==> src/rtl/life_manager_pkg.sv <==
`default_nettype none
// ============================================================================
// Module      : life_manager_pkg
// Description : Shared encodings for the gameplay judge and state controller.
// Revision    : 1.0 - initial release
// ============================================================================
package life_manager_pkg;

    // Controller state as seen on game_state; shared with the state controller.
    typedef enum logic {
        MAIN   = 1'b0,
        GAMING = 1'b1
    } game_state_e;

    localparam int LIVES_W = 3;

endpackage : life_manager_pkg
`default_nettype wire

==> src/rtl/life_manager_if.sv <==
`default_nettype none
// ============================================================================
// Module      : life_manager_if
// Description : Bundle between game environment and the gameplay judge.
//               master = environment side, slave = life_manager side.
// Revision    : 1.0 - initial release
// ============================================================================
interface life_manager_if
    import life_manager_pkg::*;
#(
    parameter int SCORE_W = 16
) ();

    logic               game_state;
    logic               frame_tick;
    logic               collision;
    logic               die;
    logic [LIVES_W-1:0] lives;
    logic [SCORE_W-1:0] score;
    logic [SCORE_W-1:0] best_score;
    logic               invuln;

    modport master (
        output game_state, frame_tick, collision,
        input  die, lives, score, best_score, invuln
    );

    modport slave (
        input  game_state, frame_tick, collision,
        output die, lives, score, best_score, invuln
    );

endinterface : life_manager_if
`default_nettype wire

==> src/rtl/life_manager_sat_counter.sv <==
`default_nettype none
// ============================================================================
// Module      : sat_counter
// Description : Width-parameterised incrementer that sticks at all-ones,
//               with synchronous clear (clear wins over increment).
// Revision    : 1.0 - initial release
// ============================================================================
module sat_counter #(
    parameter int WIDTH = 16
) (
    input  wire logic             clk,
    input  wire logic             rst,
    input  wire logic             i_clr,
    input  wire logic             i_inc,
    output logic [WIDTH-1:0]      o_count
);

    logic [WIDTH-1:0] r_count;

    // Count up on request, holding at the maximum value instead of wrapping.
    always_ff @(posedge clk or posedge rst) begin
        if (rst) begin
            r_count <= '0;
        end else if (i_clr) begin
            r_count <= '0;
        end else if (i_inc && (r_count != {WIDTH{1'b1}})) begin
            r_count <= r_count + WIDTH'(1);
        end
    end

    assign o_count = r_count;

endmodule : sat_counter
`default_nettype wire

==> src/rtl/life_manager.sv <==
`default_nettype none
// ============================================================================
// Module      : life_manager
// Description : Gameplay judge. Latches collisions per frame, charges lives,
//               runs the post-hit invulnerability window, scores survived
//               frames, tracks the best score and pulses die on game over.
// Revision    : 1.0 - initial release
// ============================================================================
module life_manager
    import life_manager_pkg::*;
#(
    parameter int START_LIVES   = 3,
    parameter int INVULN_FRAMES = 60,
    parameter int SCORE_W       = 16
) (
    input  wire logic        clk,
    input  wire logic        rst,
    life_manager_if.slave    io_lm
);

    localparam int INV_W = $clog2(INVULN_FRAMES + 1);

    typedef enum logic [1:0] {
        ST_IDLE   = 2'd0,
        ST_PLAY   = 2'd1,
        ST_INVULN = 2'd2,
        ST_DEAD   = 2'd3
    } state_t;

    state_t             r_state,     w_state_nxt;
    logic [LIVES_W-1:0] r_lives,     w_lives_nxt;
    logic               r_die,       w_die_nxt;
    logic               r_invuln,    w_invuln_nxt;
    logic               r_hit_latch, w_hit_latch_nxt;
    logic [INV_W-1:0]   r_inv_cnt,   w_inv_cnt_nxt;
    logic [SCORE_W-1:0] r_best;
    logic [SCORE_W-1:0] w_score;
    logic               w_score_clr;
    logic               w_score_inc;
    logic               w_best_upd;
    logic               w_hit;

    // A collision on the tick cycle still belongs to the frame being closed.
    assign w_hit = r_hit_latch | io_lm.collision;

    // Frame score counter; saturates rather than wrapping on very long games.
    sat_counter #(
        .WIDTH   (SCORE_W)
    ) u_score (
        .clk     (clk),
        .rst     (rst),
        .i_clr   (w_score_clr),
        .i_inc   (w_score_inc),
        .o_count (w_score)
    );

    // State and registered game outputs.
    always_ff @(posedge clk or posedge rst) begin
        if (rst) begin
            r_state     <= ST_IDLE;
            r_lives     <= '0;
            r_die       <= 1'b0;
            r_invuln    <= 1'b0;
            r_hit_latch <= 1'b0;
            r_inv_cnt   <= '0;
        end else begin
            r_state     <= w_state_nxt;
            r_lives     <= w_lives_nxt;
            r_die       <= w_die_nxt;
            r_invuln    <= w_invuln_nxt;
            r_hit_latch <= w_hit_latch_nxt;
            r_inv_cnt   <= w_inv_cnt_nxt;
        end
    end

    // Next-state and next-output decode; abort (game_state back to MAIN) wins.
    always_comb begin
        w_state_nxt     = r_state;
        w_lives_nxt     = r_lives;
        w_die_nxt       = 1'b0;
        w_invuln_nxt    = r_invuln;
        w_hit_latch_nxt = r_hit_latch;
        w_inv_cnt_nxt   = r_inv_cnt;
        w_score_clr     = 1'b0;
        w_score_inc     = 1'b0;
        w_best_upd      = 1'b0;

        unique case (r_state)
            ST_IDLE: begin
                if (io_lm.game_state == GAMING) begin
                    w_lives_nxt     = LIVES_W'(START_LIVES);
                    w_score_clr     = 1'b1;
                    w_hit_latch_nxt = 1'b0;
                    w_state_nxt     = ST_PLAY;
                end
            end

            ST_PLAY: begin
                if (io_lm.game_state == MAIN) begin
                    w_invuln_nxt    = 1'b0;
                    w_lives_nxt     = '0;
                    w_hit_latch_nxt = 1'b0;
                    w_best_upd      = 1'b1;
                    w_state_nxt     = ST_IDLE;
                end else if (io_lm.frame_tick) begin
                    w_hit_latch_nxt = 1'b0;
                    if (w_hit && (r_lives <= LIVES_W'(1))) begin
                        w_lives_nxt = '0;
                        w_die_nxt   = 1'b1;
                        w_state_nxt = ST_DEAD;
                    end else if (w_hit) begin
                        w_lives_nxt   = r_lives - LIVES_W'(1);
                        w_inv_cnt_nxt = INV_W'(INVULN_FRAMES);
                        w_invuln_nxt  = 1'b1;
                        w_state_nxt   = ST_INVULN;
                    end else begin
                        w_score_inc = 1'b1;
                    end
                end else if (io_lm.collision) begin
                    w_hit_latch_nxt = 1'b1;
                end
            end

            ST_INVULN: begin
                w_hit_latch_nxt = 1'b0;
                if (io_lm.game_state == MAIN) begin
                    w_invuln_nxt = 1'b0;
                    w_lives_nxt  = '0;
                    w_best_upd   = 1'b1;
                    w_state_nxt  = ST_IDLE;
                end else if (io_lm.frame_tick) begin
                    w_score_inc   = 1'b1;
                    w_inv_cnt_nxt = r_inv_cnt - INV_W'(1);
                    if (r_inv_cnt == INV_W'(1)) begin
                        w_invuln_nxt = 1'b0;
                        w_state_nxt  = ST_PLAY;
                    end
                end
            end

            ST_DEAD: begin
                if (io_lm.game_state == MAIN) begin
                    w_best_upd  = 1'b1;
                    w_state_nxt = ST_IDLE;
                end
            end

            default: w_state_nxt = ST_IDLE;
        endcase
    end

    // Best score is captured whenever a game ends, however it ended.
    always_ff @(posedge clk or posedge rst) begin
        if (rst) begin
            r_best <= '0;
        end else if (w_best_upd && (w_score > r_best)) begin
            r_best <= w_score;
        end
    end

    assign io_lm.die        = r_die;
    assign io_lm.lives      = r_lives;
    assign io_lm.score      = w_score;
    assign io_lm.best_score = r_best;
    assign io_lm.invuln     = r_invuln;

endmodule : life_manager
`default_nettype wire

==> src/flat_wrapper.sv <==
// flat-port wrapper written by rule: the top's interface ports become plain ports
module life_manager_flat import life_manager_pkg::*;
#(
    parameter int START_LIVES   = 3,
    parameter int INVULN_FRAMES = 60,
    parameter int SCORE_W       = 16
)
  (clk, rst, io_lm_game_state, io_lm_frame_tick, io_lm_collision, io_lm_die, io_lm_lives, io_lm_score, io_lm_best_score, io_lm_invuln);
  life_manager_if #(.SCORE_W(SCORE_W)) io_lm_i ();
  input  wire logic clk;
  input  wire logic rst;
  input wire logic [$bits(io_lm_i.game_state)-1:0] io_lm_game_state;
  input wire logic [$bits(io_lm_i.frame_tick)-1:0] io_lm_frame_tick;
  input wire logic [$bits(io_lm_i.collision)-1:0] io_lm_collision;
  output wire logic [$bits(io_lm_i.die)-1:0] io_lm_die;
  output wire logic [$bits(io_lm_i.lives)-1:0] io_lm_lives;
  output wire logic [$bits(io_lm_i.score)-1:0] io_lm_score;
  output wire logic [$bits(io_lm_i.best_score)-1:0] io_lm_best_score;
  output wire logic [$bits(io_lm_i.invuln)-1:0] io_lm_invuln;
  assign io_lm_i.game_state = io_lm_game_state;
  assign io_lm_i.frame_tick = io_lm_frame_tick;
  assign io_lm_i.collision = io_lm_collision;
  assign io_lm_die = io_lm_i.die;
  assign io_lm_lives = io_lm_i.lives;
  assign io_lm_score = io_lm_i.score;
  assign io_lm_best_score = io_lm_i.best_score;
  assign io_lm_invuln = io_lm_i.invuln;
  life_manager #(.START_LIVES(START_LIVES), .INVULN_FRAMES(INVULN_FRAMES), .SCORE_W(SCORE_W)) u_core (.clk(clk), .rst(rst), .io_lm(io_lm_i));
endmodule
==> config.mk <==
export PLATFORM = ihp-sg13g2
export DESIGN_NAME = life_manager_flat
export DESIGN_NICKNAME = d
export VERILOG_FILES = /design/src/rtl/life_manager_pkg.sv /design/src/rtl/life_manager_if.sv /design/src/rtl/life_manager_sat_counter.sv /design/src/rtl/life_manager.sv /design/src/flat_wrapper.sv
export SDC_FILE = /design/constraint.sdc
export NUM_CORES = 1
export LEC_CHECK = 0
export CAP_MARGIN = 0
export CORE_ASPECT_RATIO = 1.4
export CORE_MARGIN = 20
export CORE_UTILIZATION = 60
export DETAILED_ROUTE_END_ITERATION = 10
export DONT_BUFFER_PORTS = 1
export MAX_ROUTING_LAYER = Metal4
export PLACE_DENSITY = 0.86
export SLEW_MARGIN = 40
export SYNTH_ARGS = -nofsm -noshare
export SYNTH_HDL_FRONTEND = slang
export SYNTH_SLANG_ARGS = --single-unit
==> constraint.sdc <==
create_clock -name clk -period 2.1 [get_ports clk]
set_input_delay 0.105 -clock clk [delete_from_list [all_inputs] [get_ports clk]]
set_output_delay 0.105 -clock clk [all_outputs]
set_load 0.01 [all_outputs]
==> ihp-sg13g2_excerpts/config.mk <==
# From ihp-sg13g2/config.mk (excerpt)
# The design's config.mk overrides what is set with ?=.
export DONT_USE_CELLS += \
sg13g2_lgcp_1 \
sg13g2_sighold \
sg13g2_slgcp_1 \
sg13g2_dfrbp_2
export IO_PLACER_V ?= Metal2
export IO_PLACER_H ?= Metal3
export MIN_ROUTING_LAYER    ?= Metal2
export MAX_ROUTING_LAYER    ?= Metal5
==> ihp-sg13g2_excerpts/tech.lef <==
# From ihp-sg13g2/lef/sg13g2_tech.lef (excerpt)
LAYER Metal1
  TYPE ROUTING ;
  DIRECTION HORIZONTAL ;
  PITCH 0.42 ;
  WIDTH 0.16 ;
END Metal1
LAYER Metal2
  TYPE ROUTING ;
  DIRECTION VERTICAL ;
  PITCH 0.48 ;
  WIDTH 0.20 ;
END Metal2
LAYER Metal3
  TYPE ROUTING ;
  DIRECTION HORIZONTAL ;
  PITCH 0.42 ;
  WIDTH 0.20 ;
END Metal3
LAYER Metal4
  TYPE ROUTING ;
  DIRECTION VERTICAL ;
  PITCH 0.48 ;
  WIDTH 0.20 ;
END Metal4
LAYER Metal5
  TYPE ROUTING ;
  DIRECTION HORIZONTAL ;
  PITCH 0.42 ;
  WIDTH 0.20 ;
END Metal5
# From ihp-sg13g2/lef/sg13g2_stdcell.lef (excerpt)
SITE CoreSite
  CLASS CORE ;
  SIZE 0.48 BY 3.78 ;
END CoreSite
==> ihp-sg13g2_excerpts/setRC.tcl <==
# From ihp-sg13g2/setRC.tcl (excerpt)
# Resistance in kohm and capacitance in pF, per um of wire. Final timing uses extracted values instead.
set_layer_rc -layer Metal2 -resistance 2.53519E-03 -capacitance 1.69121E-04
set_layer_rc -layer Metal3 -resistance 1.54329E-03 -capacitance 1.82832E-04
set_layer_rc -layer Metal4 -resistance 6.31424E-04 -capacitance 1.66454E-04
set_layer_rc -layer Metal5 -resistance 6.84051E-04 -capacitance 8.57431E-05
set_wire_rc -signal -resistance 2.07259E-03 -capacitance 1.73072E-04
set_wire_rc -clock -resistance 2.48603E-03 -capacitance 1.44812E-04
==> ihp-sg13g2_excerpts/cells.lib <==
/* Excerpt of the cell library that the flow read, with its values unchanged. It holds, for a
   selection of cell families, the type with the most instances after synthesis (run 1). Some cells
   of the worst setup path after synthesis (run 1) are included. Some of that path's arcs have their
   delay table, with only the index points near the path's slews and loads. Where several tables fit
   an arc's edges, the slowest sets its delay; tables that set no delay on this path are left out.
   Further tables are examples, with their first few index points only. Other cells, attributes and
   tables are omitted. */
/* ihp-sg13g2/lib/sg13g2_stdcell_typ_1p20V_25C.lib */
library (sg13g2_stdcell_typ_1p20V_25C) {
  delay_model : table_lookup;
  capacitive_load_unit (1,pf);
  leakage_power_unit : "1pW";
  time_unit : "1ns";
  voltage_unit : "1V";
  nom_temperature : 25;
  nom_voltage : 1.2;
  operating_conditions (sg13g2_stdcell_typ_1p20V_25C) {
    process : 1;
    temperature : 25;
    voltage : 1.2;
  }
  power_lut_template (POWER_7x7ds1) {
    variable_1 : input_transition_time;
    variable_2 : total_output_net_capacitance;
  }
  lu_table_template (TIMING_DELAY_7x7ds1) {
    variable_1 : input_net_transition;
    variable_2 : total_output_net_capacitance;
  }
  power_lut_template (passive_POWER_7x1ds1) {
    variable_1 : input_transition_time;
  }
  cell (sg13g2_a221oi_1) {
    area : 14.5152;
    pin (Y) {
      direction : "output";
      function : "!((A1*A2)+(B1*B2)+C1)";
      max_capacitance : 0.3;
      timing () {
        related_pin : "B1";
        timing_sense : negative_unate;
        timing_type : combinational;
        when : "(A1 * !A2 * B2 * !C1)";
        cell_fall (TIMING_DELAY_7x7ds1) {
          index_1 ("0.0186, 0.0966");
          index_2 ("0.001, 0.0234");
          values ( \
            "0.0456987, 0.140543", \
            "0.0772352, 0.182867" \
          );
        }
      }
    }
    pin (A1) {
      direction : "input";
      capacitance : 0.00296655;
      rise_capacitance : 0.00294125;
      fall_capacitance : 0.00299185;
    }
    pin (A2) {
      direction : "input";
      capacitance : 0.00300247;
      rise_capacitance : 0.00305076;
      fall_capacitance : 0.00295419;
    }
    pin (B1) {
      direction : "input";
      capacitance : 0.00292453;
      rise_capacitance : 0.00291621;
      fall_capacitance : 0.00293285;
    }
    pin (B2) {
      direction : "input";
      capacitance : 0.00302059;
      rise_capacitance : 0.00308525;
      fall_capacitance : 0.00295594;
    }
    pin (C1) {
      direction : "input";
      capacitance : 0.0028559;
      rise_capacitance : 0.00293337;
      fall_capacitance : 0.00277843;
    }
  }
  cell (sg13g2_dfrbpq_1) {
    area : 48.9888;
    cell_leakage_power : 510.516;
    pin (Q) {
      direction : "output";
      function : "IQ";
      max_capacitance : 0.3;
      timing () {
        related_pin : "CLK";
        timing_sense : non_unate;
        timing_type : rising_edge;
        cell_fall (TIMING_DELAY_7x7ds1) {
          index_1 ("0.0186, 0.0966");
          index_2 ("0.001, 0.0234, 0.039");
          values ( \
            "0.154285, 0.209118, 0.243731", \
            "0.191894, 0.246853, 0.281603" \
          );
        }
      }
    }
    pin (CLK) {
      direction : "input";
      capacitance : 0.00276968;
      rise_capacitance : 0.00296935;
      fall_capacitance : 0.00253673;
      internal_power () {
        rise_power (passive_POWER_7x1ds1) {
          index_1 ("0.0186, 0.0966, 0.174");
          values ( \
            "0.0110468, 0.0106605, 0.0106869" \
          );
        }
      }
    }
    pin (D) {
      direction : "input";
      capacitance : 0.00141962;
      rise_capacitance : 0.00140953;
      fall_capacitance : 0.00142972;
    }
    pin (RESET_B) {
      direction : "input";
      capacitance : 0.00508666;
      rise_capacitance : 0.00509659;
      fall_capacitance : 0.00507838;
    }
    ff (IQ,IQN) {
      clear : "RESET_B'";
      clocked_on : "CLK";
      next_state : "D";
    }
  }
  cell (sg13g2_inv_1) {
    area : 5.4432;
    cell_leakage_power : 63.0032;
    pin (Y) {
      direction : "output";
      function : "!(A)";
      max_capacitance : 0.3;
    }
    pin (A) {
      direction : "input";
      capacitance : 0.00286745;
      rise_capacitance : 0.0029192;
      fall_capacitance : 0.00281571;
    }
  }
  cell (sg13g2_mux2_1) {
    area : 18.144;
    pin (X) {
      direction : "output";
      function : "(!S*A0)+(S*A1)";
      max_capacitance : 0.3;
      timing () {
        related_pin : "S";
        timing_sense : negative_unate;
        timing_type : combinational;
        when : "(A0 * !A1)";
        cell_fall (TIMING_DELAY_7x7ds1) {
          index_1 ("0.0186, 0.0966, 0.174");
          index_2 ("0.001, 0.0234");
          values ( \
            "0.138607, 0.204684", \
            "0.171992, 0.237997", \
            "0.193266, 0.259153" \
          );
        }
      }
    }
    pin (A0) {
      direction : "input";
      capacitance : 0.00278055;
      rise_capacitance : 0.00282301;
      fall_capacitance : 0.00273808;
    }
    pin (A1) {
      direction : "input";
      capacitance : 0.00288461;
      rise_capacitance : 0.0029269;
      fall_capacitance : 0.00284232;
    }
    pin (S) {
      direction : "input";
      capacitance : 0.00505031;
      rise_capacitance : 0.00509659;
      fall_capacitance : 0.00500403;
    }
  }
  cell (sg13g2_nand2_1) {
    area : 7.2576;
    cell_leakage_power : 81.2456;
    pin (Y) {
      direction : "output";
      function : "!(A*B)";
      max_capacitance : 0.3;
    }
    pin (A) {
      direction : "input";
      capacitance : 0.00288593;
      rise_capacitance : 0.00292764;
      fall_capacitance : 0.00284422;
    }
    pin (B) {
      direction : "input";
      capacitance : 0.00297812;
      rise_capacitance : 0.00309603;
      fall_capacitance : 0.0028602;
    }
  }
  cell (sg13g2_nor2_1) {
    area : 7.2576;
    cell_leakage_power : 82.9235;
    pin (Y) {
      direction : "output";
      function : "!(A+B)";
      max_capacitance : 0.3;
    }
    pin (A) {
      direction : "input";
      capacitance : 0.00304068;
      rise_capacitance : 0.00301218;
      fall_capacitance : 0.00306918;
    }
    pin (B) {
      direction : "input";
      capacitance : 0.00291906;
      rise_capacitance : 0.00299277;
      fall_capacitance : 0.00284534;
    }
  }
  cell (sg13g2_o21ai_1) {
    area : 9.072;
    cell_leakage_power : 126.64;
    pin (Y) {
      direction : "output";
      function : "!((A1+A2)*B1)";
      max_capacitance : 0.3;
      internal_power () {
        related_pin : "B1";
        rise_power (POWER_7x7ds1) {
          index_1 ("0.0186, 0.0966");
          index_2 ("0.001, 0.0234, 0.039");
          values ( \
            "0.00172614, 0.00224959, 0.00224182", \
            "0.00156982, 0.00200902, 0.00204874" \
          );
        }
      }
    }
    pin (A1) {
      direction : "input";
      capacitance : 0.00337155;
      rise_capacitance : 0.00346418;
      fall_capacitance : 0.00327892;
    }
    pin (A2) {
      direction : "input";
      capacitance : 0.0033406;
      rise_capacitance : 0.00352754;
      fall_capacitance : 0.00315366;
    }
    pin (B1) {
      direction : "input";
      capacitance : 0.00320963;
      rise_capacitance : 0.00329962;
      fall_capacitance : 0.00311964;
    }
  }
  cell (sg13g2_xor2_1) {
    area : 14.5152;
    pin (X) {
      direction : "output";
      function : "(A^B)";
      max_capacitance : 0.3;
      timing () {
        related_pin : "A";
        timing_sense : positive_unate;
        timing_type : combinational;
        when : "!B";
        cell_fall (TIMING_DELAY_7x7ds1) {
          index_1 ("0.0186, 0.0966, 0.174");
          index_2 ("0.001, 0.0234");
          values ( \
            "0.0876569, 0.14919", \
            "0.116582, 0.179129", \
            "0.136023, 0.200303" \
          );
        }
      }
    }
    pin (A) {
      direction : "input";
      capacitance : 0.00574527;
      rise_capacitance : 0.00581365;
      fall_capacitance : 0.00567688;
    }
    pin (B) {
      direction : "input";
      capacitance : 0.00513561;
      rise_capacitance : 0.00521677;
      fall_capacitance : 0.00505445;
    }
  }
}
# Word-level counts from Yosys, hierarchy flattened
# Cells that the tools add are included.
[totals]
register_bits = 46
in_bits = 5
out_inout_bits = 37
elab_cells = 102
[op_classes]
add_sub_neg = 3
magnitude_cmp = 2
n_eq_ne = 21
n_mux = 54
n_bitwise = 1
reduce_logical = 13
[ops]
columns = ["cell", "n"]
rows = [
  ["$mux W6", 6],
  ["$mux W16", 2],
  ["$mux W1", 25],
  ["$mux W2", 9],
  ["$mux W3", 6],
  ["$add A16 B1 Y16 const B", 1],
  ["$gt A16 B16 Y1", 1],
  ["$ne A16 B16 Y1 const B", 1],
  ["$ne A2 B2 Y1 const B", 8],
  ["$pmux W6 S2", 1],
  ["$reduce_and A6 Y1", 2],
  ["$ne A3 B3 Y1 const B", 3],
  ["$pmux W3 S3", 1],
  ["$pmux W2 S4", 1],
  ["$reduce_and A7 Y1", 1],
  ["$eq A6 B1 Y1 const B", 1],
  ["$ne A3 B2 Y1 const B", 2],
  ["$sub A6 B1 Y6 const B", 1],
  ["$reduce_and A5 Y1", 1],
  ["$eq A2 B2 Y1 const B", 2],
  ["$ne A4 B2 Y1 const B", 1],
  ["$ne A4 B4 Y1 const B", 1],
  ["$pmux W1 S2", 2],
  ["$reduce_bool A2 Y1", 2],
  ["11 further kinds", 13],
]

# Logic depth before layout (Yosys ltp)
# Gate-level depths: netlist (run 1).
[depth]
depth_word = 9
depth_mapped = 9
depth_no_buf = 6

# Cells and area by module
# From an unflattened synthesis (run 1), not the netlist that was laid out.
[hier_totals]
hier_cells = 304
area_unflattened_um2 = 4871.4
[modules_own_cells]
columns = ["module", "instances", "cells_per_inst", "area_each_um2", "seq_area_each_um2"]
rows = [
  ["life_manager", 1, 207, 3309.2, 1469.7],
  ["sat_counter", 1, 97, 1562.2, 783.8],
]

# Worst setup path before layout (run 1)
# OpenSTA, ideal clock, no wires.
[synth_timing]
kind = "register to register"
startpoint = "reg u_core.u_score.r_count[6], in the netlist u_core.u_score.o_count[6]"
endpoint = "reg u_core.r_best[0], in the netlist u_core.io_lm.best_score[0]"
setup_time_ps = 123
arrival_ps = 1209
t_required_ps = 1977
path_slack_ps = 769
path_stages_with_launch = 9
n_path_buf = 2
period_less_slack_ps = 1331
cell_sequence = "dfrbpq_1 > xor2_1 > nor4_2 > nor2b_1 > a221oi_1 > o21ai_1 > buf_8 > buf_16 > mux2_1"
[synth_via]
elab_chain_len = 2
[synth_lines]
columns = ["item", "line", "source"]
rows = [
  ["start: declaration", "life_manager_sat_counter.sv:18", "logic [WIDTH-1:0] r_count;"],
  ["start signal: assignment", "life_manager_sat_counter.sv:27", "r_count <= r_count + WIDTH'(1);"],
  ["$gt A16 B16 Y1", "life_manager.sv:156", "end else if (w_best_upd && (w_score > r_best)) begin"],
  ["$logic_and A1 B1 Y1", "life_manager.sv:156", ""],
  ["end signal: assignment", "life_manager.sv:157", "r_best <= w_score;"],
  ["end: declaration", "life_manager.sv:36", "logic [SCORE_W-1:0] r_best;"],
]
# Every way passes these cells.
# A chain may end at the register's enable or synchronous reset.

# Worst setup path after layout (run 1)
[layout_timing]
startpoint = "reg u_core.u_score.r_count[6], in the netlist u_core.u_score.o_count[6]"
endpoint = "reg u_core.r_best[10], in the netlist u_core.io_lm.best_score[10]"
# Same word-level chain as after synthesis.

# The excerpt's cells in the synthesized netlist (run 1)
[synth_cells_by_type]
columns = ["lib_cell", "n", "total_area_um2"]
rows = [
  ["dfrbpq_1", 46, 2253.5],
  ["nor2_1", 27, 196.0],
  ["o21ai_1", 25, 226.8],
  ["nand2_1", 18, 130.6],
  ["inv_1", 17, 92.5],
  ["xor2_1", 15, 217.7],
  ["mux2_1", 11, 199.6],
  ["a221oi_1", 7, 101.6],
  ["types not in the excerpt (25)", 122, 1358.9],
  ["all cells", 288, 4777.3],
]

# Cell delays on the worst setup path before layout (run 1)
# OpenSTA, ideal clock, no wires.
[synth_path_start]
kind = "register to register"
launch_clk_at_ns = 0.0000
[synth_path_arcs]
columns = ["lib_cell", "arc", "edge_in_out", "in_slew_ns", "load_cap_pF", "cell_delay_ns"]
rows = [
  ["dfrbpq_1", "CLK to Q", "rise to fall", 0.0000, 0.0360, 0.2280],
  ["xor2_1", "A to X", "fall to fall", 0.1161, 0.0057, 0.1348],
  ["nor4_2", "B to Y", "fall to rise", 0.0686, 0.0078, 0.1635],
  ["nor2b_1", "B_N to Y", "rise to rise", 0.1303, 0.0029, 0.1261],
  ["a221oi_1", "B1 to Y", "rise to fall", 0.0551, 0.0033, 0.0706],
  ["o21ai_1", "A1 to Y", "fall to rise", 0.0747, 0.0087, 0.1423],
  ["buf_8", "A to X", "rise to rise", 0.1287, 0.0479, 0.1227],
  ["buf_16", "A to X", "rise to rise", 0.0415, 0.0510, 0.0770],
  ["mux2_1", "S to X", "rise to fall", 0.0276, 0.0014, 0.1437],
]
[synth_capture]
arrival_ns = 1.2087
t_required_ns = 1.9773
path_slack_ns = 0.7686

==> results.md, run 1 <==
- The largest vdd supply drop is between 0.007 and 0.008 V.
- The switching part of the total is 0.206.
- For this design the ratio of total power to cell area is roughly 420 nW/um2.
- In this run the tightest slew margin relative to its limit is 0.885.
- Counting flops and latches in the post-synthesis netlist gives 46.
- The die is ~120 um wide.
- After clock tree synthesis, the setup repair step added 0 buffers.
- The clock root buffer is buf_4.
- The die is ~150 um tall.
- The share of layout cells above drive strength 1 is 0.0682.
- The first global-routing pass estimated around 13000 um of wire.
- Tracing the worst setup path back leads to its startpoint at u_core.u_score.o_count[6]$_DFFE_PP0P_.
- During tapcell insertion the tool placed 0 well taps.
- The final number of hold-violating endpoints was 0.
- TritonCTS built the clock tree.
- Internal power comes to 1.63 mW.
- In this run the static leakage power is between 150 and 200 nW.
- The endpoint of the worst setup timing path is u_core.io_lm.best_score[10]$_DFFE_PP0P_.
- The worst setup margin is 501 ps.
- For this configuration, the core starts out at a cell density of 0.625.
- Fill cells in the final layout number 370.
- The share of total power dissipated in combinational logic is 0.146.
- Setup violations remaining at the end of the flow were counted as 0.
- In this run the core area contains 27 standard-cell rows.
- The top cell types in the final layout, fill and taps aside, are 46 x dfrbpq_1, 27 x nor2_1, 25 x o21ai_1.
- The gate count of the mapped netlist is ~290.
- The destination of the worst register-to-register timing path is u_core.io_lm.best_score[10]$_DFFE_PP0P_.
- The kind of capture point of the worst setup path is a flip-flop.
- The cell depth of the worst flop-to-flop path is 7.
- Global routing finished with a remaining overflow of 0.
- The part of the total power dissipated in the clock network is 0.168.
- Entering global routing, the biggest net connects 10 pins.
- The detailed-routed wire length on Metal3 is approximately 3200 um.
- The worst setup slack after placement is around 520 ps.
- The total of buffers placed on input and output ports is 0.
- After detailed routing, the total wire length is 8200 um.
- The post-synthesis instance area is roughly 4800 um2.
- The worst path arrival time is roughly 1700 ps.
- The first detailed-routing pass ran for 4 iterations.
- The critical path crosses 7 cells after its start point.
- The startpoint type of the worst setup path is a flip-flop.
- The number of max-slew violations in the final report was 0.
- The register area share after synthesis is 0.472.
- The final core utilization is 0.643.
- The number of CTS-inserted buffers is 9.
- The detailed router put a total of between 4000 and 5000 um of wire on Metal2.
- The area growth from synthesis to layout is 2.81%.
- After floorplanning, the core was sized to cover 7640 um2.
- The final critical-path required period is about 1600 ps.
- The clock transition at the registers of the reported paths is ~50 ps.
- Leaving out fill and tap cells, the most frequent cell in the layout is dfrbpq_1.
- The number of buffer and inverter instances along the worst setup path is 1.
- The final routed wire length divided by cell count is ~27 um.
- For this design, the slowest cell found on the critical path is dfrbpq_1.
- In this run the power spent charging and discharging nets is 0.421 mW.
- The clock tree synthesis step divided the H-tree into 3 levels.
- Derived from the worst setup path, the maximum achievable clock frequency is approximately 630 MHz.
- The via count of the first global-routing pass is 1954.
- At the pin with the least slew margin, the transition time is between 200 and 300 ps.
- The layout net count is 313.
- The signal on the critical path passes through xor2_1, nor4_2, nor2b_1, a221oi_1, o21ai_1, buf_1, mux2_2.
- Setup repair after global routing left no endpoint under its margin.
- The detail-routed via count per cell is slightly below 7.
- The finished cells cover around 5000 um2.
- For this run, the number of Yosys warnings is 1.
- The number of max-fanout violations in the final report is 0.
- The instance area at placement is 4750 um2.
- For the worst-skew pair, the clock arrives at the later sink with an insertion delay of approximately 230 ps.
- For this run, the total global-route usage over all layers was measured as 0.0962.
- The number of antenna violations at the first check in global routing came to 0.
- The number of buffers on the longest clock path is 2.
- The die footprint is roughly 17000 um2.
- Synthesis produced a netlist with a net count of 293.
- The flip-flop cell with the highest count after synthesis is dfrbpq_1.
- Along the worst path, the maximum fanout reaches 8.
- The category of cells accounting for the largest share of critical-path delay is simple AND/OR/NAND/NOR gates.
- The residual antenna-violating net count after detailed routing is 0.
- Wire segments on Metal4 add up to between 300 and 400 um in the final route.
- The worst setup path is of the flip-flop to flip-flop kind.
- In this run the critical register-to-register path is launched from u_core.u_score.o_count[6]$_DFFE_PP0P_.
- The first-iteration detailed-routing DRC count is approximately 160.
- The repair_antennas step left the layout with diodes totalling 0.
- The count of maximum capacitance violations is 0.
- The path class of the tightest hold or removal check is primary input to flip-flop.
- The routed via count is around 2100.
- In this run the count of I/O pins placed on the die edge is 42.
- Counting every sink on the clock net gives 46.
- The final cycle utilization of the critical path is 0.762.
- The share of total power dissipated in sequential elements is 0.686.
- Synthesis instantiated 33 different standard cells from the library.
- The instance count along the most critical hold path is 2.
- The routability congestion estimate from global placement is approximately 0.63.
- The maximum single-stage delay on the critical path is about 300 ps.
- On the final layout, the worst clock skew is between 4 and 5 ps.
- The flow ran to the end, and the final reports show no timing, DRC or antenna violations.
- The number of design rule violations left after detail routing is 0.
- The post-route setup TNS is 0 ps.
- Data on the critical path is required at its endpoint by between 2000 and 2500 ps.
- The half-perimeter wire length of the detailed placement result is between 6000 and 7000 um.
- In this run the register-to-register setup slack is 500 ps.
- Each instance of the synthesized netlist takes up on average around 17 um2.
-- Yosys cell counts (3+ instances only) --
library cell   n  area, um2
nor2b_1       15        136
and2_1         5       45.4
a21oi_1       16        145
dfrbpq_1      46       2250
nand3_1       17        154
xnor2_1        3       43.5
nor2_1        27        196
mux2_2         6        120
nand2b_1      16        145
nand2_1       18        131
mux2_1        11        200
a21o_1         5       63.5
a221oi_1       7        102
nor4_2         3       65.3
inv_1         17       92.5
xor2_1        15        218
o21ai_1       25        227
nand4_1        9       98.0
nor3_1         9       81.6
-- layout make-up --
cell class,instances,area [um2],share of cell area
inverters,17,92.5,0.0188
flip-flops and latches,46,2250,0.459
repair buffers,17,132,0.0270
clock buffers,9,131,0.0266
multi-input cells,217,2290,0.467
clock inverters,2,10.9,0.00222
-- sequential cells by signal (all words and copies together), names as in the netlist --
register,count
u_core.u_score.o_count,16
u_core.io_lm.lives,3
u_core.r_state,2
u_core.r_inv_cnt,6
u_core.r_hit_latch,1
u_core.io_lm.invuln,1
u_core.io_lm.die,1
u_core.io_lm.best_score,16
-- metal layers --
layer,track usage,share of wire,vias up
Metal4,0,0.044,0
Metal2,0.203,0.57,987
Metal3,0.0885,0.39,73
Metal1,-,-,1078
Metal5,-,0,-
-- power by group through the flow --
stage,logic [mW],registers [mW],clock network (mW)
final,0.300,1.41,0.344
after global routing,0.329,1.42,0.387
after CTS,0.298,1.41,0.353
after detailed placement,0.295,1.43,0
after global placement,0.287,1.42,0
after floorplan,0.283,1.40,0
-- worst register-to-register path: cells and delay by family, from the launching register on --
family | cells | stage delay (ps)
and+or+nand+nor | 2 | 330
AOI/OAI and AO/OA | 2 | 250
DFF | 1 | 300
muxes | 1 | 230
xor gates and xnor gates | 1 | 130
buffers and inverters | 1 | 240
-- per-stage QoR --
| stage | hold WS (ps) | cells | total power, mW |
|---|---|---|---|
| after floorplan | 247 | 288 | 1.68 |
| after global placement | 225 | 296 | 1.71 |
| after detailed placement | 212 | 296 | 1.72 |
| after CTS | 38.5 | 308 | 2.06 |
| after global routing | 36.0 | 308 | 2.14 |
| final | 43.5 | 308 | 2.05 |
-- how the worst min path moves through the flow --
stage | from | to
6_report | io_lm_frame_tick | u_core.r_state[0]$_DFFE_PP0P_
5_1_grt | io_lm_frame_tick | u_core.r_state[0]$_DFFE_PP0P_
4_1_cts | io_lm_frame_tick | u_core.r_state[0]$_DFFE_PP0P_
3_5_place_dp | io_lm_game_state | u_core.io_lm.invuln$_DFFE_PP0P_
3_3_place_gp | io_lm_game_state | u_core.io_lm.invuln$_DFFE_PP0P_
2_1_floorplan | io_lm_frame_tick | u_core.r_state[0]$_DFFE_PP0P_
-- repair_timing --
item	CTS	global route
hold endpoints to repair	2	0
hold buffers	1	0
resized for setup	0	0
-- logic make-up (layout without fill, tap and decap cells) --
group / after synthesis / after routing / share of synthesized area
compound gates: 54 / 54 / 0.115
flops: 46 / 46 / 0.472
xor+xnor: 18 / 18 / 0.0547
mux: 17 / 17 / 0.0668
simple gates: 128 / 128 / 0.243
buf+inv: 25 / 45 / 0.0486
No activity file was read; power rests on OpenSTA's default activity.
==> inputs of run 2 (changes only) <==
==> constraint.sdc (replaced) <==
create_clock -name clk -period 1.55 [get_ports clk]
set_input_delay 0.0775 -clock clk [delete_from_list [all_inputs] [get_ports clk]]
set_output_delay 0.0775 -clock clk [all_outputs]
set_load 0.01 [all_outputs]
==> results.md, run 2 (synthesized netlist as in run 1, its figures left out) <==
- The routed via count is 2187 (was 2138).
- The wire length of the first global-routing pass is 13900 um (was 13100 um).
- The count of maximum capacitance violations is 0 (unchanged).
- The die boundary height is 146 um (unchanged).
- The final setup violation count came to 0 (unchanged).
- The routability congestion estimate from global placement is 0.640 (was 0.633).
- The detailed-routed wire length on Metal3 came to 3360 um (was 3180 um).
- The share of layout cells above drive strength 1 came to 0.0795 (was 0.0682).
- The setup skew after layout is 5.93 ps (was 4.56 ps).
- The number of optimization iterations in the first detailed-route pass came to 4 (unchanged).
- The width of the die is 115 um (unchanged).
- The sum of internal, switching and leakage power is 2.82 mW (was 2.05 mW).
- The clock transition at the registers of the reported paths was 50 ps (about the same).
- The worst min-delay path class is primary input to flip-flop (unchanged).
- The first-iteration detailed-routing DRC count was 158 (was 163).
- The top layer reached by signal wires is Metal4 (unchanged).
- The ratio of total power to cell area is 556 nW/um2 (was 418 nW/um2).
- The standby leakage power is 185 nW (was 195 nW).
- The overall global routing resource usage is 0.103 (was 0.0962).
- The number of max-slew violations in the final report came to 0 (unchanged).
- The number of design rule violations left after detail routing is 0 (unchanged).
- The layout net count came to 332 (was 313).
- The most frequent standard cell in the layout excluding fill and tap cells was dfrbpq_1 (unchanged).
- The number of primary I/O pins is 42 (unchanged).
- The slowest cell on the critical path is dfrbpq_1 (unchanged).
- The largest vdd supply drop is 0.00342 V (was 0.00747 V).
- The antenna diode count is 0 (unchanged).
- The total routed wire length on the Metal2 layer is 5000 um (was 4650 um).
- The category of the critical setup timing path is flip-flop to flip-flop (unchanged).
- The CTS tree was built (unchanged).
- Unrepaired setup endpoints after global routing: yes (was no).
- The data required time of the worst path is 1660 ps (was 2210 ps).
- The via count of the first global-routing pass is 2119 (was 1954).
- Highest-count cells in the layout ignoring fill and taps: 46 x dfrbpq_1, 30 x buf_1, 27 x nor2_1 (was 46 x dfrbpq_1, 27 x nor2_1, 25 x o21ai_1).
- The top achievable clock speed is 684 MHz (was 625 MHz).
- The final number of hold-violating endpoints was 0 (unchanged).
- The worst-case headroom to the max-slew limit is 0.886 (was 0.885).
- The number of buffers on the longest clock path is 2 (unchanged).
- The source-to-sink clock delay at the later pin of the worst-skew pair is 230 ps (about the same).
- The number of sinks handled by clock tree synthesis is 46 (unchanged).
- The total Metal4 wirelength after detailed routing was 353 um (was 360 um).
- The number of CTS-inserted buffers is 9 (unchanged).
- The number of max-fanout violations in the final report is 0 (unchanged).
- The largest driver fanout on the critical path came to 8 (unchanged).
- The number of rows created at floorplan was 27 (unchanged).
- The total wire length came to 8710 um (was 8200 um).
- Status: complete, no violations (unchanged).
- The total of buffers placed on input and output ports is 0 (unchanged).
- The final core utilization came to 0.663 (was 0.643).
- The clock root buffer is buf_4 (unchanged).
- The cell area after layout is 5070 um2 (was 4910 um2).
- The number of antenna violations at the first check in global routing is 0 (unchanged).
- The instance area at placement came to 4880 um2 (was 4750 um2).
- The kind of capture point of the worst setup path is a flip-flop (unchanged).
- The die footprint came to 16800 um2 (unchanged).
- The final cycle utilization of the critical path was 0.943 (was 0.762).
- The final routed wire length divided by cell count is 26.6 um (about the same).
- The tap cell count came to 0 (unchanged).
- The part of the total power dissipated in the clock network is 0.170 (was 0.168).
- The worst path arrival time was 1570 ps (was 1710 ps).
- The global route total overflow is 0 (unchanged).
- Cell breakdown of the critical path: nand2b_1, nand3_1, nor4_1, nand4_1, o21ai_1, buf_2, mux2_1 (was xor2_1, nor4_2, nor2b_1, a221oi_1, o21ai_1, buf_1, mux2_2).
- The power share of the combinational group was 0.158 (was 0.146).
- The half-perimeter wire length of the detailed placement result is 6750 um (was 6460 um).
- The starting density of the core is 0.625 (unchanged).
- The maximum single-stage delay on the critical path is 240 ps (was 300 ps).
- The detail-routed via count per cell came to 6.69 (was 6.94).
- The final critical-path required period is 1460 ps (was 1600 ps).
- The area overhead of the layout relative to synthesis came to 6.11% (was 2.81%).
- The slew at the pin closest to its max-slew limit is 286 ps (was 288 ps).
- The number of H-tree levels is 3 (unchanged).
- The area of the core region was 7640 um2 (unchanged).
- The sequential power share is 0.672 (was 0.686).
- The startpoint type of the worst setup path is a flip-flop (unchanged).
- The residual antenna-violating net count after detailed routing is 0 (unchanged).
- The net switching power figure is 0.595 mW (was 0.421 mW).
- The design internal power is 2.22 mW (was 1.63 mW).
- The largest net degree at the start of global routing is 10 (unchanged).
- The switching part of the total is 0.211 (was 0.206).
[run 2: final cells by class]
type	instances	area, um2
fillers	373	2570
clock buffers	9	131
clock inverters	2	10.9
flip-flops and latches	46	2250
multi-input cells	217	2290
repair buffers	36	290
inverters	17	92.5
[run 2: what timing repair did]
action | 4_1_cts | 5_1_grt
endpoints found under the setup margin | 0 | 15
setup buffers | 0 | 3
gates resized for setup | 0 | 2
endpoints found under the hold margin | 3 | 0
hold buffers | 1 | 0
[run 2: worst paths after layout]
path                                                          from                                     end  slack [ps]  cells after the start
setup / recovery           u_core.io_lm.best_score[14]$_DFFE_PP0P_  u_core.io_lm.best_score[2]$_DFFE_PP0P_          90                      7
max in group asynchronous                                      rst         u_core.r_inv_cnt[1]$_DFFE_PP0P_         960                      3
hold reg to reg                  u_core.io_lm.lives[2]$_DFFE_PP0P_       u_core.io_lm.lives[2]$_DFFE_PP0P_         320                      2
setup reg to reg           u_core.io_lm.best_score[14]$_DFFE_PP0P_  u_core.io_lm.best_score[2]$_DFFE_PP0P_          90                      7
hold / removal                                    io_lm_frame_tick           u_core.r_state[0]$_DFFE_PP0P_          20                      2
min in group asynchronous                                      rst         u_core.r_inv_cnt[4]$_DFFE_PP0P_         100                      1
[run 2: power by group through the flow]
stage | logic [mW] | registers [mW] | clock network, mW
after global placement | 0.419 | 1.91 | 0
final | 0.444 | 1.89 | 0.480
after global routing | 0.489 | 1.91 | 0.534
after CTS | 0.435 | 1.89 | 0.488
after floorplan | 0.383 | 1.90 | 0
after detailed placement | 0.430 | 1.92 | 0
[run 2: layer usage]
layer | vias to the layer above | track usage
Metal1 | 1118 | -
Metal2 | 994 | 0.211
Metal3 | 75 | 0.0983
Metal4 | 0 | 0
Metal5 | - | -
[run 2: worst max-delay path: cells and delay by family (launching register included)]
kind	cells	cell delay (ps)
AO/OA/AOI/OAI	1	150
multiplexers	1	190
flip-flops	1	240
AND/OR/NAND/NOR	4	570
buffers and inverters	1	180
[run 2: per-stage QoR]
stage	hold slack [ps]	setup TNS, ps	worst slack (ps)	instances
after floorplan	220	0	219	288
after global placement	202	0	122	312
after detailed placement	193	0	84.2	312
after CTS	9.60	0	29.1	324
after global routing	7.97	-93.7	-20.5	327
final	17.5	0	87.7	327
==> inputs of run 3 (changes only) <==
--- a/config.mk
+++ b/config.mk
@@ -5,6 +5,7 @@
 export SDC_FILE = /design/constraint.sdc
 export NUM_CORES = 1
 export LEC_CHECK = 0
+export ABC_AREA = 1
 export CAP_MARGIN = 0
 export CORE_ASPECT_RATIO = 1.4
 export CORE_MARGIN = 20
==> results.md, run 3 <==
- The critical register-to-register path startpoint is u_core.u_score.o_count[1]$_DFFE_PP0P_ (was u_core.io_lm.best_score[14]$_DFFE_PP0P_).
- The maximum single-stage delay on the critical path is 190 ps (was 240 ps).
- The warning count from the yosys run was 1 (unchanged).
- The tap cell count came to 0 (unchanged).
- The setup skew after layout is 5.21 ps (was 5.93 ps).
- The number of optimization iterations in the first detailed-route pass is 4 (unchanged).
- The largest vdd supply drop was 0.00716 V (was 0.00342 V).
- Most instantiated cells after synthesis: 81 x nand2_1, 50 x inv_1, 46 x dfrbpq_1 (was 46 x dfrbpq_1, 27 x nor2_1, 25 x o21ai_1).
- Status: finished with violations (was complete, no violations).
- The final routed wire length divided by cell count is 23.2 um (was 26.6 um).
- The detail-routed via count per cell is 6.17 (was 6.69).
- The slowest cell on the critical path was dfrbpq_2 (was dfrbpq_1).
- The layout net count is 434 (was 332).
- The die boundary height came to 146 um (about the same).
- The first-iteration detailed-routing DRC count was 208 (was 158).
- The area of the core region came to 7690 um2 (was 7640 um2).
- The routed via count was 2670 (was 2187).
- The worst min-delay path class is primary input to async pin (was primary input to flip-flop).
- The flip-flop cell with the highest count after synthesis is dfrbpq_1 (unchanged).
- The kind of capture point of the worst setup path is a flip-flop (unchanged).
- The residual antenna-violating net count after detailed routing is 0 (unchanged).
- The antenna diode count is 0 (unchanged).
- The synthesized area per cell is 13.4 um2 (was 16.6 um2).
- The cell depth of the worst flop-to-flop path came to 13 (was 7).
- The most frequent standard cell in the layout excluding fill and tap cells is nand2_1 (was dfrbpq_1).
- The worst path arrival time came to 1740 ps (was 1570 ps).
- The number of antenna violations at the first check in global routing is 0 (unchanged).
- The category of the critical setup timing path was flip-flop to flip-flop (unchanged).
- The cell area after layout came to 5480 um2 (was 5070 um2).
- The number of max-slew violations in the final report is 0 (unchanged).
- The worst hold slack across all endpoints is 62.3 ps (was 17.5 ps).
- The destination of the worst register-to-register timing path was u_core.u_score.o_count[9]$_DFFE_PP0P_ (was u_core.io_lm.best_score[2]$_DFFE_PP0P_).
- The top achievable clock speed came to 614 MHz (was 684 MHz).
- The global route total overflow was 0 (unchanged).
- The worst-case headroom to the max-slew limit is 0.910 (was 0.886).
- The die footprint is 16900 um2 (was 16800 um2).
- Cell breakdown of the critical path: nand2_2, nor3_2, nand4_1, buf_1, nor3_2, nand3_1, nor3_2, nand3_1, buf_2, nand2_2, buf_1, nand3_1, nand2_1 (was nand2b_1, nand3_1, nor4_1, nand4_1, o21ai_1, buf_2, mux2_1).
- The number of H-tree levels is 3 (unchanged).
- The overall global routing resource usage is 0.114 (was 0.103).
- The final number of hold-violating endpoints is 0 (unchanged).
- The worst-case register-to-register setup slack is -80 ps (was 90 ps).
- The half-perimeter wire length of the detailed placement result is 7600 um (was 6750 um).
- Cell types occupying the most area after synthesis: dfrbpq_1 47%, nand2_1 12%, nand3_1 8.1% (was dfrbpq_1 47%, o21ai_1 4.7%, xor2_1 4.6%).
- The standby leakage power came to 166 nW (was 185 nW).
- The source-to-sink clock delay at the later pin of the worst-skew pair is 230 ps (about the same).
- The total of buffers placed on input and output ports is 0 (unchanged).
- The total of flip-flops plus latches after synthesis is 46 (unchanged).
- The post-synthesis instance area is 4820 um2 (was 4780 um2).
- The routability congestion estimate from global placement is 0.653 (was 0.640).
- The largest net degree at the start of global routing is 9 (was 10).
- The register area share after synthesis is 0.467 (was 0.472).
- The number of rows created at floorplan came to 27 (unchanged).
- The largest driver fanout on the critical path is 4 (was 8).
- The via count of the first global-routing pass is 2558 (was 2119).
- The area overhead of the layout relative to synthesis is 13.7% (was 6.11%).
- The starting density of the core is 0.627 (was 0.625).
- The startpoint type of the worst setup path is a flip-flop (unchanged).
- The gate count of the mapped netlist is 360 (was 288).
- The source of the critical timing path is u_core.u_score.o_count[1]$_DFFE_PP0P_ (was u_core.io_lm.best_score[14]$_DFFE_PP0P_).
- The area fraction of the dominant cell type after synthesis came to 0.467 (was 0.472).
- The share of layout cells above drive strength 1 is 0.102 (was 0.0795).
- Highest-count cells in the layout ignoring fill and taps: 79 x nand2_1, 55 x buf_1, 49 x inv_1 (was 46 x dfrbpq_1, 30 x buf_1, 27 x nor2_1).
- The post-synthesis net count is 365 (was 293).
- The CTS tree is built (unchanged).
- The number of CTS-inserted buffers was 9 (unchanged).
- The clock transition at the registers of the reported paths was 50 ps (about the same).
- The width of the die came to 116 um (was 115 um).
- The count of maximum capacitance violations is 0 (unchanged).
- The worst setup margin was -79.4 ps (was 87.7 ps).
- The number of buffers on the longest clock path is 2 (unchanged).
- The number of max-fanout violations in the final report is 0 (unchanged).
- The ratio of total power to cell area is 629 nW/um2 (was 556 nW/um2).
- The clock root buffer is buf_4 (unchanged).
- The final reports fail on setup timing.
- The biggest area consumer among synthesized cells is dfrbpq_1 (unchanged).
- The instance area at placement was 5100 um2 (was 4880 um2).
- The number of distinct library cells after synthesis is 25 (was 33).
- The most common cell in the netlist is nand2_1 (was dfrbpq_1).
- The slew at the pin closest to its max-slew limit is 226 ps (was 286 ps).
- The data required time of the worst path is 1660 ps (about the same).
- Unrepaired setup endpoints after global routing: yes (unchanged).
- The final critical-path required period is 1630 ps (was 1460 ps).
- The number of sinks handled by clock tree synthesis is 46 (unchanged).
- The number of primary I/O pins is 42 (unchanged).
- The total wire length is 10000 um (was 8710 um).
- The final cycle utilization of the critical path is 1.05 (was 0.943).
- The number of design rule violations left after detail routing was 0 (unchanged).
- The final setup violation count is 15 (was 0).
- The wire length of the first global-routing pass is 15700 um (was 13900 um).
run 3: changes by cell type after synthesis, sizes merged, moves of 8 or more:
cell and delta:
inv +33, mux2 -17, nand2 +65, nand3 +26, nor2b -13, o21ai -8, xor2 -15
run 3: layout make-up:
cell class                      count  area (um2)
Clock buffer                       13         160
Clock inverter                      2        10.9
Fill cell                         354        2210
Inverter                           50         278
Multi-Input combinational cell    256        2240
Sequential cell                    46        2260
Timing Repair Buffer               66         528
run 3: kinds of logic after synthesis:
kind of cell | share of synthesized area
AOI/OAI and AO/OA | 0.0843
xor gates and xnor gates | 0.00903
buffers and inverters | 0.0738
DFF | 0.467
and+or+nand+nor | 0.365
run 3: critical path, delay by kind of cell (launching register included):
family | cells | cell delay, ps
and+or+nand+nor | 10 | 1010
buffers and inverters | 3 | 300
DFF | 1 | 190
run 3: per-layer routing:
| metal | vias up | routed length, um | track usage |
|---|---|---|---|
| Metal1 | 1364 | - | - |
| Metal2 | 1193 | 5620 | 0.229 |
| Metal5 | - | 0 | - |
| Metal4 | 0 | 671 | 0.00709 |
| Metal3 | 113 | 3740 | 0.108 |
run 3: worst max-delay path by stage:
stage,endpoint,slack (ps),cells past startpoint
after global placement,u_core.io_lm.best_score[9]$_DFFE_PP0P_,-40,11
after global routing,u_core.u_score.o_count[9]$_DFFE_PP0P_,-200,13
after detailed placement,u_core.io_lm.best_score[9]$_DFFE_PP0P_,-90,11
final,u_core.u_score.o_count[9]$_DFFE_PP0P_,-80,13
after floorplan,u_core.u_score.o_count[9]$_DFFE_PP0P_,-5,12
after CTS,u_core.u_score.o_count[5]$_DFFE_PP0P_,8,12
run 3: where the power goes:
part           internal, mW  switching, mW
Combinational         0.333          0.636
Clock                 0.246          0.271
Sequential             1.85          0.111
run 3: what timing repair did:
action / in CTS / in global routing
setup buffers: 13 / 5
hold endpoints to repair: 2 / 0
hold buffers: 1 / 0
setup endpoints to repair: 25 / 31
pin swaps: 3 / 9
resized for setup: 5 / 18
run 3: metrics by stage:
stage                      util  setup TNS [ps]  power [mW]  setup slack [ps]  std cells
after CTS                 0.702               0        3.41              8.49        429
final                     0.713            -833        3.45             -79.4        433
after detailed placement  0.663           -1170        2.89             -92.4        400
after global placement    0.663            -358        2.85             -41.1        400
after global routing      0.713           -3010        3.63              -195        433
after floorplan               -           -31.3        2.57             -4.74        360
